**config.mk**
```make
export PLATFORM = asap7
export DESIGN_NAME = hazard_ctrl
export DESIGN_NICKNAME = d
export VERILOG_FILES = /design/src/rtl/hazard_ctrl_pkg.sv /design/src/rtl/hazard_ctrl_lu_detect.sv /design/src/rtl/hazard_ctrl.sv
export SDC_FILE = /design/constraint.sdc
export NUM_CORES = 1
export LEC_CHECK = 0
export ABC_AREA = 1
export CAP_MARGIN = 20
export CORE_AREA = 0.8 0.8 4.9 5.1
export CORNER = BC
export CTS_CLUSTER_DIAMETER = 40
export DETAILED_ROUTE_END_ITERATION = 10
export DIE_AREA = 0 0 5.7 5.9
export DONT_BUFFER_PORTS = 1
export SLEW_MARGIN = 10
export SYNTH_ARGS = -nofsm -noshare
export SYNTH_HDL_FRONTEND = slang
export SYNTH_SLANG_ARGS = --single-unit
```
**constraint.sdc**
```tcl
# times in ps, capacitances in fF
create_clock -name CLK -period 170 [get_ports CLK]
set_clock_uncertainty 10 [all_clocks]
set_input_delay 34 -clock CLK [delete_from_list [all_inputs] [get_ports CLK]]
set_output_delay 34 -clock CLK [all_outputs]
set_load 5 [all_outputs]
```
**src/rtl/hazard_ctrl_pkg.sv**
```systemverilog
// hazard_ctrl_pkg: shared types for the pipeline hazard control unit.
//   hazard_state_t : FSM state encoding (RUN, LU_HOLD, HALTED).
//   latch_ctrl_t   : control bundle for one pipeline latch (stall, flush, bubble).
// Optional build macro used by the top: HAZARD_CTRL_PERF_EN.
package hazard_ctrl_pkg;

  typedef enum logic [1:0] {
    RUN     = 2'd0,
    LU_HOLD = 2'd1,
    HALTED  = 2'd2
  } hazard_state_t;

  typedef struct packed {
    logic stall;
    logic flush;
    logic bubble;
  } latch_ctrl_t;

  localparam latch_ctrl_t LATCH_IDLE = '{stall: 1'b0, flush: 1'b0, bubble: 1'b0};

endpackage

```
**src/rtl/hazard_ctrl_lu_detect.sv**
```systemverilog
// hazard_ctrl_lu_detect: combinational load-use hazard comparator.
// Ports:
//   ex_dmemREN, ex_regwrite : EX-stage instruction is a load that writes a register
//   ex_wsel                 : EX-stage destination register
//   id_rs, id_rt            : ID-stage source registers
//   id_uses_rt              : ID-stage instruction actually reads rt
//   lu_hit                  : ID needs a value the EX-stage load has not produced yet
module hazard_ctrl_lu_detect #(
  parameter int REG_AW = 5
) (
  input  logic              ex_dmemREN,
  input  logic              ex_regwrite,
  input  logic [REG_AW-1:0] ex_wsel,
  input  logic [REG_AW-1:0] id_rs,
  input  logic [REG_AW-1:0] id_rt,
  input  logic              id_uses_rt,
  output logic              lu_hit
);

  logic rs_match;
  logic rt_match;

  assign rs_match = (ex_wsel == id_rs);
  assign rt_match = id_uses_rt && (ex_wsel == id_rt);

  // Register 0 is hardwired zero, so a load targeting it never creates a hazard.
  assign lu_hit = ex_dmemREN && ex_regwrite && (ex_wsel != '0) && (rs_match || rt_match);

endmodule

```
**src/rtl/hazard_ctrl.sv**
```systemverilog
// hazard_ctrl: pipeline control unit driving the IF/ID, ID/EX, EX/MEM and MEM/WB
// latch controls and the PC enable. Arbitrates halt, data-memory wait, taken
// branch/jump, load-use hazard and instruction-fetch wait. Outputs are Mealy
// (registered state plus current inputs).
// Ports:
//   CLK, RST            : clock (rising edge), asynchronous active-high reset
//   ihit, dhit          : instruction / data access complete this cycle
//   mem_dreq, mem_halt  : MEM-stage data request, halt instruction in MEM
//   ex_branch_taken     : EX redirects the PC
//   ex_dmemREN, ex_regwrite, ex_wsel : EX-stage load/destination info
//   id_rs, id_rt, id_uses_rt         : ID-stage source registers
//   pc_en, *_stall, *_flush, idex_bubble : latch and PC controls
//   halted              : sticky halt indication
//   dbg_state, dbg_lu_cnt : FSM state and load-use hold counter
// Optional: define HAZARD_CTRL_PERF_EN to add perf_stall_cycles and
// perf_flush_count saturating counters.
module hazard_ctrl
  import hazard_ctrl_pkg::*;
#(
  parameter int REG_AW          = 5,
  parameter int LU_STALL_CYCLES = 1
) (
  input  logic              CLK,
  input  logic              RST,
  input  logic              ihit,
  input  logic              dhit,
  input  logic              mem_dreq,
  input  logic              mem_halt,
  input  logic              ex_branch_taken,
  input  logic              ex_dmemREN,
  input  logic              ex_regwrite,
  input  logic [REG_AW-1:0] ex_wsel,
  input  logic [REG_AW-1:0] id_rs,
  input  logic [REG_AW-1:0] id_rt,
  input  logic              id_uses_rt,
  output logic              pc_en,
  output logic              ifid_stall,
  output logic              ifid_flush,
  output logic              idex_stall,
  output logic              idex_flush,
  output logic              idex_bubble,
  output logic              exmem_stall,
  output logic              exmem_flush,
  output logic              memwb_stall,
  output logic              memwb_flush,
  output logic              halted,
  output hazard_state_t     dbg_state,
  output logic [1:0]        dbg_lu_cnt
`ifdef HAZARD_CTRL_PERF_EN
  ,
  output logic [31:0]       perf_stall_cycles,
  output logic [31:0]       perf_flush_count
`endif
);

  // Remaining hold cycles after the first load-use bubble.
  localparam logic [1:0] LU_INIT = 2'(LU_STALL_CYCLES - 1);

  hazard_state_t state, nxt_state;
  logic [1:0]    lu_cnt, nxt_lu_cnt;
  logic          lu_hit;
  logic          memwait;
  logic          pc_en_c;
  latch_ctrl_t   ifid, idex, exmem, memwb;

  hazard_ctrl_lu_detect #(.REG_AW(REG_AW)) u_lu_detect (
    .ex_dmemREN  (ex_dmemREN),
    .ex_regwrite (ex_regwrite),
    .ex_wsel     (ex_wsel),
    .id_rs       (id_rs),
    .id_rt       (id_rt),
    .id_uses_rt  (id_uses_rt),
    .lu_hit      (lu_hit)
  );

  assign memwait = mem_dreq && !dhit;

  always_comb begin
    pc_en_c    = 1'b1;
    ifid       = LATCH_IDLE;
    idex       = LATCH_IDLE;
    exmem      = LATCH_IDLE;
    memwb      = LATCH_IDLE;
    nxt_state  = state;
    nxt_lu_cnt = lu_cnt;

    if (state == HALTED) begin
      pc_en_c     = 1'b0;
      ifid.flush  = 1'b1;
      idex.flush  = 1'b1;
      exmem.flush = 1'b1;
      memwb.flush = 1'b1;
    end else if (memwait) begin
      // Whole pipe freezes; MEM/WB is flushed so the waiting instruction's
      // writeback is not repeated. State and counter hold.
      pc_en_c     = 1'b0;
      ifid.stall  = 1'b1;
      idex.stall  = 1'b1;
      exmem.stall = 1'b1;
      memwb.flush = 1'b1;
    end else if (ex_branch_taken) begin
      // The redirect squashes the stalled ID instruction, so any hold is moot.
      ifid.flush = 1'b1;
      idex.flush = 1'b1;
      nxt_state  = RUN;
      nxt_lu_cnt = 2'd0;
    end else if (state == LU_HOLD || lu_hit) begin
      pc_en_c     = 1'b0;
      ifid.stall  = 1'b1;
      idex.bubble = 1'b1;
      if (state == LU_HOLD) begin
        nxt_lu_cnt = lu_cnt - 2'd1;
        if (lu_cnt == 2'd1) nxt_state = RUN;
      end else if (LU_STALL_CYCLES > 1) begin
        nxt_state  = LU_HOLD;
        nxt_lu_cnt = LU_INIT;
      end
    end else if (!ihit) begin
      pc_en_c    = 1'b0;
      ifid.flush = 1'b1;
    end

    if (state != HALTED && mem_halt && !memwait) begin
      nxt_state  = HALTED;
      nxt_lu_cnt = 2'd0;
    end

    // Reset overrides everything combinationally: flush all latches, hold PC.
    if (RST) begin
      pc_en_c = 1'b0;
      ifid    = '{stall: 1'b0, flush: 1'b1, bubble: 1'b0};
      idex    = '{stall: 1'b0, flush: 1'b1, bubble: 1'b0};
      exmem   = '{stall: 1'b0, flush: 1'b1, bubble: 1'b0};
      memwb   = '{stall: 1'b0, flush: 1'b1, bubble: 1'b0};
    end
  end

  always_ff @(posedge CLK or posedge RST) begin
    if (RST) begin
      state  <= RUN;
      lu_cnt <= 2'd0;
    end else begin
      state  <= nxt_state;
      lu_cnt <= nxt_lu_cnt;
    end
  end

  assign pc_en       = pc_en_c;
  assign ifid_stall  = ifid.stall;
  assign ifid_flush  = ifid.flush;
  assign idex_stall  = idex.stall;
  assign idex_flush  = idex.flush;
  assign idex_bubble = idex.bubble;
  assign exmem_stall = exmem.stall;
  assign exmem_flush = exmem.flush;
  assign memwb_stall = memwb.stall;
  assign memwb_flush = memwb.flush;
  assign halted      = (state == HALTED) && !RST;
  assign dbg_state   = state;
  assign dbg_lu_cnt  = lu_cnt;

  // Only ID/EX has a bubble input; the other bundles' bubble bits stay zero.
  logic unused_bubbles;
  assign unused_bubbles = ^{ifid.bubble, exmem.bubble, memwb.bubble};

`ifdef HAZARD_CTRL_PERF_EN
  always_ff @(posedge CLK or posedge RST) begin
    if (RST) begin
      perf_stall_cycles <= '0;
      perf_flush_count  <= '0;
    end else begin
      if (!pc_en_c && state != HALTED && perf_stall_cycles != 32'hFFFF_FFFF)
        perf_stall_cycles <= perf_stall_cycles + 32'd1;
      if (ex_branch_taken && !memwait && state != HALTED && perf_flush_count != 32'hFFFF_FFFF)
        perf_flush_count <= perf_flush_count + 32'd1;
    end
  end
`endif

endmodule

```
# ---- After elaboration in Yosys (flattened, before gate mapping)
# Index checks and enable logic that the tools add are counted.
# Widths: inputs -> output; s select.
dict set report totals {
  register_bits 4
  latchBits 0
  ramBits 0
  rom_bits 0
  in_bits 25
  out_inout_bits 15
  n_memories 0
}
dict set report classes {
  n_addsub 1
  multipliers 0
  n_div 0
  magnitude_cmp 0
  n_eq_ne 8
  n_shift 0
  n_mux 40
  bitwise_logic 0
  reduce_logical 19
}
# cell count
set ops {}
lappend ops {{$mux 2} 15}
lappend ops {{$mux 1} 22}
lappend ops {{$eq 5x5->1} 2}
lappend ops {{$mux 3} 3}
lappend ops {{$reduce_bool 3->1} 3}
lappend ops {{$logic_and 1x1->1} 8}
lappend ops {{$reduce_and 5->1} 1}
lappend ops {{$reduce_bool 5->1} 1}
lappend ops {{$eq 2x1->1 const B} 2}
lappend ops {{$ne 2x1->1 const B} 2}
lappend ops {{$reduce_and 4->1} 1}
lappend ops {{$logic_not 1->1} 3}
lappend ops {{$eq 2x2->1 const B} 1}
lappend ops {{$logic_or 1x1->1} 2}
lappend ops {{$ne 2x2->1 const B} 1}
lappend ops {{$sub 2x1->2 const B} 1}

# ---- Logic depth before layout (Yosys ltp)
# Gate-level depths: netlist of run 1.
dict set report depth {
  depth_word 10
  mapped_depth 6
  depth_no_buf 6
}

# ---- By module
# Synthesis of run 1 repeated with hierarchy kept, for this count alone.
dict set report unflattened {
  cells_unflattened 57
  hier_area_um2 6.794
}
# module n_inst cells_per_inst area_each_um2 seq_area_each_um2
set by_module_without_submodules {}
lappend by_module_without_submodules {hazard_ctrl 1 35 3.849 1.137}
lappend by_module_without_submodules {hazard_ctrl_lu_detect 1 22 2.945 0.000}

# ---- Worst setup path after synthesis of run 1
# OpenSTA, ideal clock, no wires.
dict set report synth_timing {
  kind {register to output}
  start {register state[1] (netlist: dbg_state[1])}
  end {output ifid_flush}
  arrival_time_ps 150.3
  path_slack_ps -24.3
  path_stages_with_launch 6
  n_path_buf 0
  path_cell_list {DFFASRHQNx1 -> INVx3 -> NOR2x2 -> AND2x2 -> AO21x2 -> AOI21x1}
}
dict set report synth_via {
  elab_chain_len 7
  elab_cells_between_ends 8
  cone_classes {eq/ne (2); mux (5); reduce/logical (1)}
}
# item line_no
set synth_lines {}
lappend synth_lines {{start: declaration} hazard_ctrl.sv:59} ;# hazard_state_t state, nxt_state;
lappend synth_lines {{start signal: assignment} hazard_ctrl.sv:143} ;# state <= nxt_state;
lappend synth_lines {{$eq 2x1->1} hazard_ctrl.sv:107} ;# end else if (state == LU_HOLD || lu_hit) begin
lappend synth_lines {{$logic_or 1x1->1} hazard_ctrl.sv:107}
lappend synth_lines {{$mux 1} hazard_ctrl.sv:107}
lappend synth_lines {{$mux 1} hazard_ctrl.sv:101} ;# end else if (ex_branch_taken) begin
lappend synth_lines {{$mux 1} hazard_ctrl.sv:93} ;# end else if (memwait) begin
lappend synth_lines {{$mux 1 (*)} hazard_ctrl.sv:87} ;# if (state == HALTED) begin
lappend synth_lines {{$mux 3 (*)} hazard_ctrl.sv:129} ;# if (RST) begin
lappend synth_lines {{end: declaration} hazard_ctrl.sv:38} ;# output logic ifid_flush,
# Every way passes the cells marked *; elsewhere a longest branch is shown, timed or not.

# ---- Worst setup path in the final report of run 1
# Ends and elaborated chain as after synthesis.

==> results.toml, run 1 <==
[timing]
tightest_slew_ps = 39.6
fin_crit_ps = 198
finalHoldViolCount = 0
rsz0062_at_grt = "yes"
fin_setup_tns_ps = -151
relSlewSlack_pct = 87.6
maxSlewViolCount = 0
setup_slack_ps = -27.6
setup_viol = 8
fmax_ghz = 5.06
finalCritPeriodShare_pct = 116

[cells_and_area]
syn_to_final_growth_pct = 35.2
mostFrequentLayoutCell = "XNOR2x1"
drive_gt1_share_pct = 44.6
num-nets-final = 100
layout_common_cells = "XNOR2x1 (9), NAND2x1 (8), BUFx2 (8), BUFx3 (7), INVx1 (6)"
n_antenna_cell = 0

[run]
drv_cap = 0

[worst_setup_path]
critPathLaunch = "dbg_state[1]"
crit_chain = "INVx3 > NOR2x2 > BUFx3 > AO21x2 > AOI21x1"
path_buf_inv = 2
r2r_start = "dbg_state[1]"
critPathMaxFanout = 4
cp-start-kind = "flip-flop"
crit_type = "flip-flop to primary output"
worstPathArrival_ps = 154
path_delay_family = "flip-flops"
endpoint_kind = "primary output"
reg2reg_slack_ps = 38
slowest_delay_ps = 47
cp.required_ps = 126
slowest_stage = "DFFASRHQNx1"

[floorplanning]
die_h_um = 5.90
rows = 15
core_um2 = 16.4
start_util_pct = 42.5
die_w_um = 5.70
ios = 40
die_area_um2 = 33.6

[logic_synthesis]
syn-mean-instance-area_um2 = 0.122
synthCells = 57
ys_types = 24
ys_ff_latch = 3
synth-main-ff-cell = "DFFASRHQNx1"
netlist_top_cells_area = "XNOR2x1 (23%), DFFASRHQNx1 (16%), NAND2x1 (10%), NOR3x1 (9.2%), AND2x2 (5.0%)"
async_flop_share_pct = 100
synth_area_leader_cell = "XNOR2x1"
synth.cell_area_um2 = 6.97
synth_top_area_share_pct = 22.6
yosysSeqAreaShare_pct = 16.3
ys_warn_count = 1

[placed_design]
gp_congestion = 0.478
place_hpwl_um = 109
dp_slack_ps = 1.17
io_buffers = 0

[global_route]
grt_pass1_vias = 562
globalRouteOverflowTotal = 0
grt_pass1_wl_um = 216
grt_start_max_net_pins = 6
track_usage_pct = 5.04

[clock_network]
cts.clk_slew.worst_paths_ps = 7
cts_tree = "built"
h-tree-depth = 1
worstSkewPairLatency_ps = 25
clockRootBuffer = "BUFx2"
cts.sinks = 3
clockBufferDepth = 2
cts_buffers = 3

[min_path]
hp-class = "primary input to flip-flop"
worstHoldStart = "mem_halt"

[power]
ir_worst_vdd_mv = 2.54
p_leak_nw = 6.69
p_per_area_mw_per_mm2 = 9850

[routing]
wl_um = 135
firstDrtPassIters = 1
antenna_left = 0
drc_errors = 0
drt-wirelength-per-cell_um = 1.30
first_iter_violations = 0
via_per_inst = 4.83
num_vias = 502

[status]
violations = "setup timing"
status = "finished, violations left"
==> Yosys cell counts, drive strengths merged (2+ instances only) <==
cell type	number
NOR2	3
OA21	2
AO21	2
NOR3	4
NAND2	9
AND3	2
XNOR2	9
AND2	5
BUF	3
INV	9
DFFASRHQN	3
==> through the flow <==
step / hold WS, ps / cells / utilization, % / instance area (µm²) / total power, mW
after floorplan: 14.7 / 60 / - / 7.16 / 0.0467
after global placement: 17.0 / 92 / 50.3 / 8.25 / 0.0466
after detailed placement: 16.9 / 92 / 50.3 / 8.25 / 0.0467
after CTS: 0.407 / 100 / 54.0 / 8.85 / 0.0921
after global routing: 11.4 / 104 / 57.4 / 9.42 / 0.0968
final: 12.2 / 104 / 57.4 / 9.42 / 0.0928
==> state kept, by name, summed over array words and instances (netlist names) <==
name        flops
dbg_lu_cnt      2
dbg_state       1
==> cells by family after synthesis <==
logic type             count (synthesis)  synth area share, %
buffers and inverters                 12                 9.62
other                                  2                 1.26
flip-flops                             3                 16.3
XOR/XNOR                              10                 24.9
AND/OR/NAND/NOR                       23                 37.2
AO/OA/AOI/OAI                          7                 10.7
==> report_power, final <==
part / internal (mW) / switching [mW]
Clock: 0.0307 / 0.0135
Sequential: 0.0173 / 0.000000000323
Combinational: 0.0164 / 0.0149
Total: 0.0643 / 0.0284
==> per-layer routing <==
| layer | vias up | routed length [µm] | global-route usage [%] |
|---|---|---|---|
| M2 | 232 | 38 | 7.64 |
| M6 | 0 | 0 | 0 |
| M1 | 185 | - | - |
| M4 | 29 | 12 | 2.46 |
| M3 | 56 | 66 | 10.8 |
| M5 | 0 | 18 | 3.94 |
| M7 | - | 0 | 0 |
==> final timing paths <==
| kind | end | cells past startpoint |
|---|---|---|
| max in group asynchronous | dbg_state[1] | 4 |
| hold reg to reg | dbg_lu_cnt[1] | 2 |
| setup reg to reg | dbg_state[1] | 5 |
| setup / recovery | ifid_flush | 5 |
| min in group asynchronous | dbg_lu_cnt[1] | 3 |
| hold / removal | dbg_state[1] | 2 |
==> area by class of cell <==
| type | count | area, µm² |
|---|---|---|
| multi-input cells | 40 | 5.13 |
| tie cells | 5 | 0.219 |
| clock buffers | 4 | 0.292 |
| well taps | 30 | 0.875 |
| fillers | 116 | 6.98 |
| inverters | 9 | 0.452 |
| flip-flops and latches | 3 | 1.14 |
| repair buffers | 13 | 1.31 |
==> what timing repair did <==
item / 4_1_cts / 5_1_grt
gates cloned: 0 / 0
hold buffers: 3 / 1
endpoints found under the setup margin: 8 / 8
pin swaps: 1 / 1
setup buffers: 1 / 3
endpoints found under the hold margin: 3 / 1
gates resized for setup: 0 / 5
(Power assumes the default switching activity.)
==> run 2: changes to the inputs <==
- PLACE_DENSITY: unset -> 0.63
==> results.toml, run 2 (same netlist as run 1, synthesis figures left out) <==
[global_route]
grt_start_max_net_pins = 6
track_usage_pct = 5.28
grt_pass1_vias = 562
globalRouteOverflowTotal = 0
grt_pass1_wl_um = 222

[cells_and_area]
final_cells = 103
final_util_pct = 59.1
drive_gt1_share_pct = 47.9
regArea_um2 = 1.14
largest_register_ffs = 2
mostFrequentLayoutCell = "XNOR2x1"
multi_input_area_um2 = 5.32
num-nets-final = 99
syn_to_final_growth_pct = 39.1
n_antenna_cell = 0
stdcell_area_um2 = 9.70
fillers = 100
layout_common_cells = "XNOR2x1 (9), NAND2x1 (7), BUFx2 (7), INVx1 (5), BUFx3 (5)"

[routing]
drc_errors = 0
num_vias = 467
dr_wl_m3_um = 59
drt-wirelength-per-cell_um = 1.25
wl_um = 129
firstDrtPassIters = 2
antenna_left = 0
first_iter_violations = 2
via_per_inst = 4.53
wl_m2_um = 35
wl_m4_um = 13

[worst_setup_path]
critPathMaxFanout = 5
crit_type = "flip-flop to primary output"
cp.required_ps = 126
cp-start-kind = "flip-flop"
endpoint_kind = "primary output"
worstPathArrival_ps = 156

[floorplanning]
die_w_um = 5.70
ios = 40
die_h_um = 5.90
rows = 15
core_um2 = 16.4
start_util_pct = 42.5
die_area_um2 = 33.6

[timing]
finalHoldViolCount = 0
tightest_slew_ps = 41.9
setup_slack_ps = -30.4
setup_viol = 8
relSlewSlack_pct = 86.9
finalCritPeriodShare_pct = 118
rsz0062_at_grt = "yes"
fmax_ghz = 4.99
fin_setup_tns_ps = -183
fin_crit_ps = 200
maxSlewViolCount = 0
whs_ps = 8.20

[placed_design]
gp_congestion = 0.476
dp_slack_ps = -2.10
io_buffers = 0
place_hpwl_um = 111
place_inst = 92
place_area_um2 = 8.31

[clock_network]
worstSkewPairLatency_ps = 25
h-tree-depth = 1
cts.clk_slew.worst_paths_ps = 7
cts_tree = "built"
cts.sinks = 3
clockRootBuffer = "BUFx2"
clockBufferDepth = 2
cts_buffers = 3

[power]
p_per_area_mw_per_mm2 = 9560
p_total_uw = 92.7
pwr-share-seq_pct = 18.6
p_comb_share_pct = 33.3
ir_worst_vdd_mv = 3.07
p_clk_share_pct = 48.1
power.internal_uw = 64.0
switching_share_pct = 31.0
p_switching_uw = 28.7
p_leak_nw = 7.04

[min_path]
hp-class = "primary input to asynchronous set/reset pin"

[status]
status = "finished, violations left"
violations = "setup timing"

[run]
drv_cap = 0
-- run 2: changes by cell type in the layout (fill, tap and decap cells not counted), sizes merged --
cell	previous run	this run
BUF	17	16
-- run 2: area by class of cell --
class / instances / share of cell area [%]
clock buffers: 4 / 3.01
inverters: 9 / 5.11
multi-input cells: 40 / 54.9
flip-flops and latches: 3 / 11.7
well taps: 30 / 9.02
tie cells: 5 / 2.26
repair buffers: 12 / 14.0
-- run 2: power groups by stage --
| stage | sequential [mW] | combinational, mW | clock (mW) |
|---|---|---|---|
| final | 0.0173 | 0.0309 | 0.0446 |
| after global routing | 0.0173 | 0.0321 | 0.0468 |
| after CTS | 0.0173 | 0.0309 | 0.0447 |
| after detailed placement | 0.0175 | 0.0291 | 0 |
| after global placement | 0.0175 | 0.0290 | 0 |
| after floorplan | 0.0175 | 0.0292 | 0 |
-- run 2: layer usage --
metal	vias to the layer above	part of all wire (%)	GRT usage [%]
M1	180	-	-
M3	45	46	10.8
M7	-	0	0
M5	0	16	4.86
M2	210	27	6.99
M6	0	0	0
M4	32	10	3.69
-- run 2: what timing repair did --
action / in CTS / in global routing
endpoints found under the setup margin: 8 / 8
endpoints found under the hold margin: 4 / 0
pin swaps: 2 / 1
resized for setup: 7 / 5
setup buffers: 2 / 2
hold buffers: 3 / 0
-- run 2: worst paths after layout --
kind,startpoint,to,slack (ps),cells past startpoint
max,dbg_state[1],ifid_flush,-30,5
min,RST,dbg_state[1],8,3
max reg2reg,dbg_state[1],dbg_state[1],46,4
min reg2reg,dbg_lu_cnt[1],dbg_lu_cnt[1],54,2
max in group asynchronous,RST,dbg_lu_cnt[1],130,3
min in group CLK,mem_halt,dbg_state[1],11,2
-- run 2: worst max-delay path, stage by stage (launching register included) --
cell         delay, ps
DFFASRHQNx1         47
INVx3               11
NOR2x2              12
AND2x4              16
AO21x2              22
AOI21x1             21
==> run 3: changes to the inputs <==
- PLACE_DENSITY: 0.63 -> 0.7
==> results.toml, run 3 (same netlist as run 1, synthesis figures left out) <==
[routing]
drc_errors = 0
firstDrtPassIters = 2
antenna_left = 0
wl_m2_um = 37
wl_m4_um = 19
via_per_inst = 4.64
num_vias = 473
drt-wirelength-per-cell_um = 1.17
dr_wl_m3_um = 49
first_iter_violations = 1
wl_um = 119

[power]
p_switching_uw = 28.0
p_clk_share_pct = 47.9
power.internal_uw = 63.6
p_per_area_mw_per_mm2 = 9520
ir_worst_vdd_mv = 3.37
p_comb_share_pct = 33.2
switching_share_pct = 30.5
pwr-share-seq_pct = 18.9
p_leak_nw = 7.01

[worst_setup_path]
critPathMaxFanout = 3
path_delay_family = "flip-flops"
reg2reg_slack_ps = 46
crit_cells = 5
timing.rr.end = "dbg_state[1]"
r2r_start = "dbg_state[1]"
r2r_cells = 4
crit_chain = "INVx3 > NOR2x2 > AND2x4 > AO21x2 > AOI21x1"
crit_type = "flip-flop to primary output"
endpoint_kind = "primary output"
slowest_stage = "DFFASRHQNx1"
cp-start-kind = "flip-flop"
worstPathArrival_ps = 151
path_buf_inv = 1
cp.required_ps = 126
slowest_delay_ps = 46

[run]
drv_cap = 0

[floorplanning]
core_um2 = 16.4
ios = 40
rows = 15
die_h_um = 5.90
die_area_um2 = 33.6
die_w_um = 5.70
start_util_pct = 42.5

[status]
violations = "setup timing"
status = "finished, violations left"

[timing]
setup_viol = 9
tightest_slew_ps = 42.1
setup_slack_ps = -25.1
finalHoldViolCount = 0
rsz0062_at_grt = "yes"
fin_crit_ps = 195
fmax_ghz = 5.13
maxSlewViolCount = 0
relSlewSlack_pct = 86.8
finalCritPeriodShare_pct = 115

[min_path]
hold_path_end = "dbg_state[1]"
worstHoldStart = "mem_halt"
hp-class = "primary input to flip-flop"
worstHoldPathCells = 1

[global_route]
grt_pass1_vias = 506
globalRouteOverflowTotal = 0
grt_start_max_net_pins = 6
grt_pass1_wl_um = 190
track_usage_pct = 4.43

[clock_network]
h-tree-depth = 1
cts.clk_slew.worst_paths_ps = 7
clockBufferDepth = 2
clockRootBuffer = "BUFx2"
cts_buffers = 3
cts.sinks = 3
worstSkewPairLatency_ps = 24
cts_tree = "built"

[cells_and_area]
largest_register_ffs = 2
drive_gt1_share_pct = 47.2
stdcell_area_um2 = 9.62
n_antenna_cell = 0
final_util_pct = 58.7
num-nets-final = 98
layout_common_cells = "XNOR2x1 (9), NAND2x1 (7), BUFx2 (6), INVx1 (5), BUFx3 (5)"
mostFrequentLayoutCell = "XNOR2x1"
syn_to_final_growth_pct = 38.1

[placed_design]
place_hpwl_um = 112
place_area_um2 = 8.25
gp_congestion = 0.476
io_buffers = 0
[run 3: cell types whose count changed in the layout (fill, tap and decap cells not counted)]
| cell | change |
|---|---|
| BUFx2 | -1 |
[run 3: layer usage]
metal	track usage (%)	share of wire (%)
M7	0	0
M2	6.88	31
M6	0	0
M5	3.42	11
M4	3.20	16
M3	8.58	41
[run 3: repair_timing]
action                     4_1_cts  5_1_grt
gates cloned                     0        0
pin swaps                        4        3
gates resized for setup          5        6
setup buffers                    0        4
hold endpoints to repair         3        0
hold buffers                     2        0
setup endpoints to repair        9        9
[run 3: worst max-delay path by stage]
stage / start / end
CTS: dbg_state[1] / ifid_flush
floorplan: dbg_state[1] / ifid_flush
global placement: dbg_state[1] / ifid_flush
global route: dbg_state[1] / ifid_flush
detailed placement: dbg_state[1] / ifid_flush
finish: dbg_state[1] / ifid_flush
[run 3: layout make-up]
type	count	area, µm²
multi-input cells	40	5.32
fillers	90	6.78
inverters	9	0.496
well taps	30	0.875
tie cells	5	0.219
clock buffers	4	0.292
repair buffers	11	1.28
flip-flops and latches	3	1.14
[run 3: per-stage QoR]
step | cells | setup WS, ps | TNS (ps) | hold slack [ps] | power [mW]
2_1_floorplan | 60 | -19.3 | -62.4 | 14.7 | 0.0467
3_3_place_gp | 92 | 0.863 | 0 | 16.7 | 0.0466
3_5_place_dp | 92 | 0.796 | 0 | 16.9 | 0.0468
4_1_cts | 98 | -26.2 | -119 | 1.30 | 0.0924
5_1_grt | 102 | -30.2 | -202 | 0.259 | 0.0958
6_report | 102 | -25.1 | -158 | 1.56 | 0.0916
[run 3: power by group through the flow]
stage,logic (mW),clock network [mW],registers [mW]
2_1_floorplan,0.0292,0,0.0175
5_1_grt,0.0319,0.0466,0.0173
3_3_place_gp,0.0291,0,0.0175
3_5_place_dp,0.0293,0,0.0175
6_report,0.0304,0.0439,0.0173
4_1_cts,0.0306,0.0445,0.0173
[run 3: worst reg2reg max path: stages, from the launching register on]
cell and delay (ps):
DFFASRHQNx1 46, INVx3 11, BUFx3 13, BUFx3 16, AO21x1 14
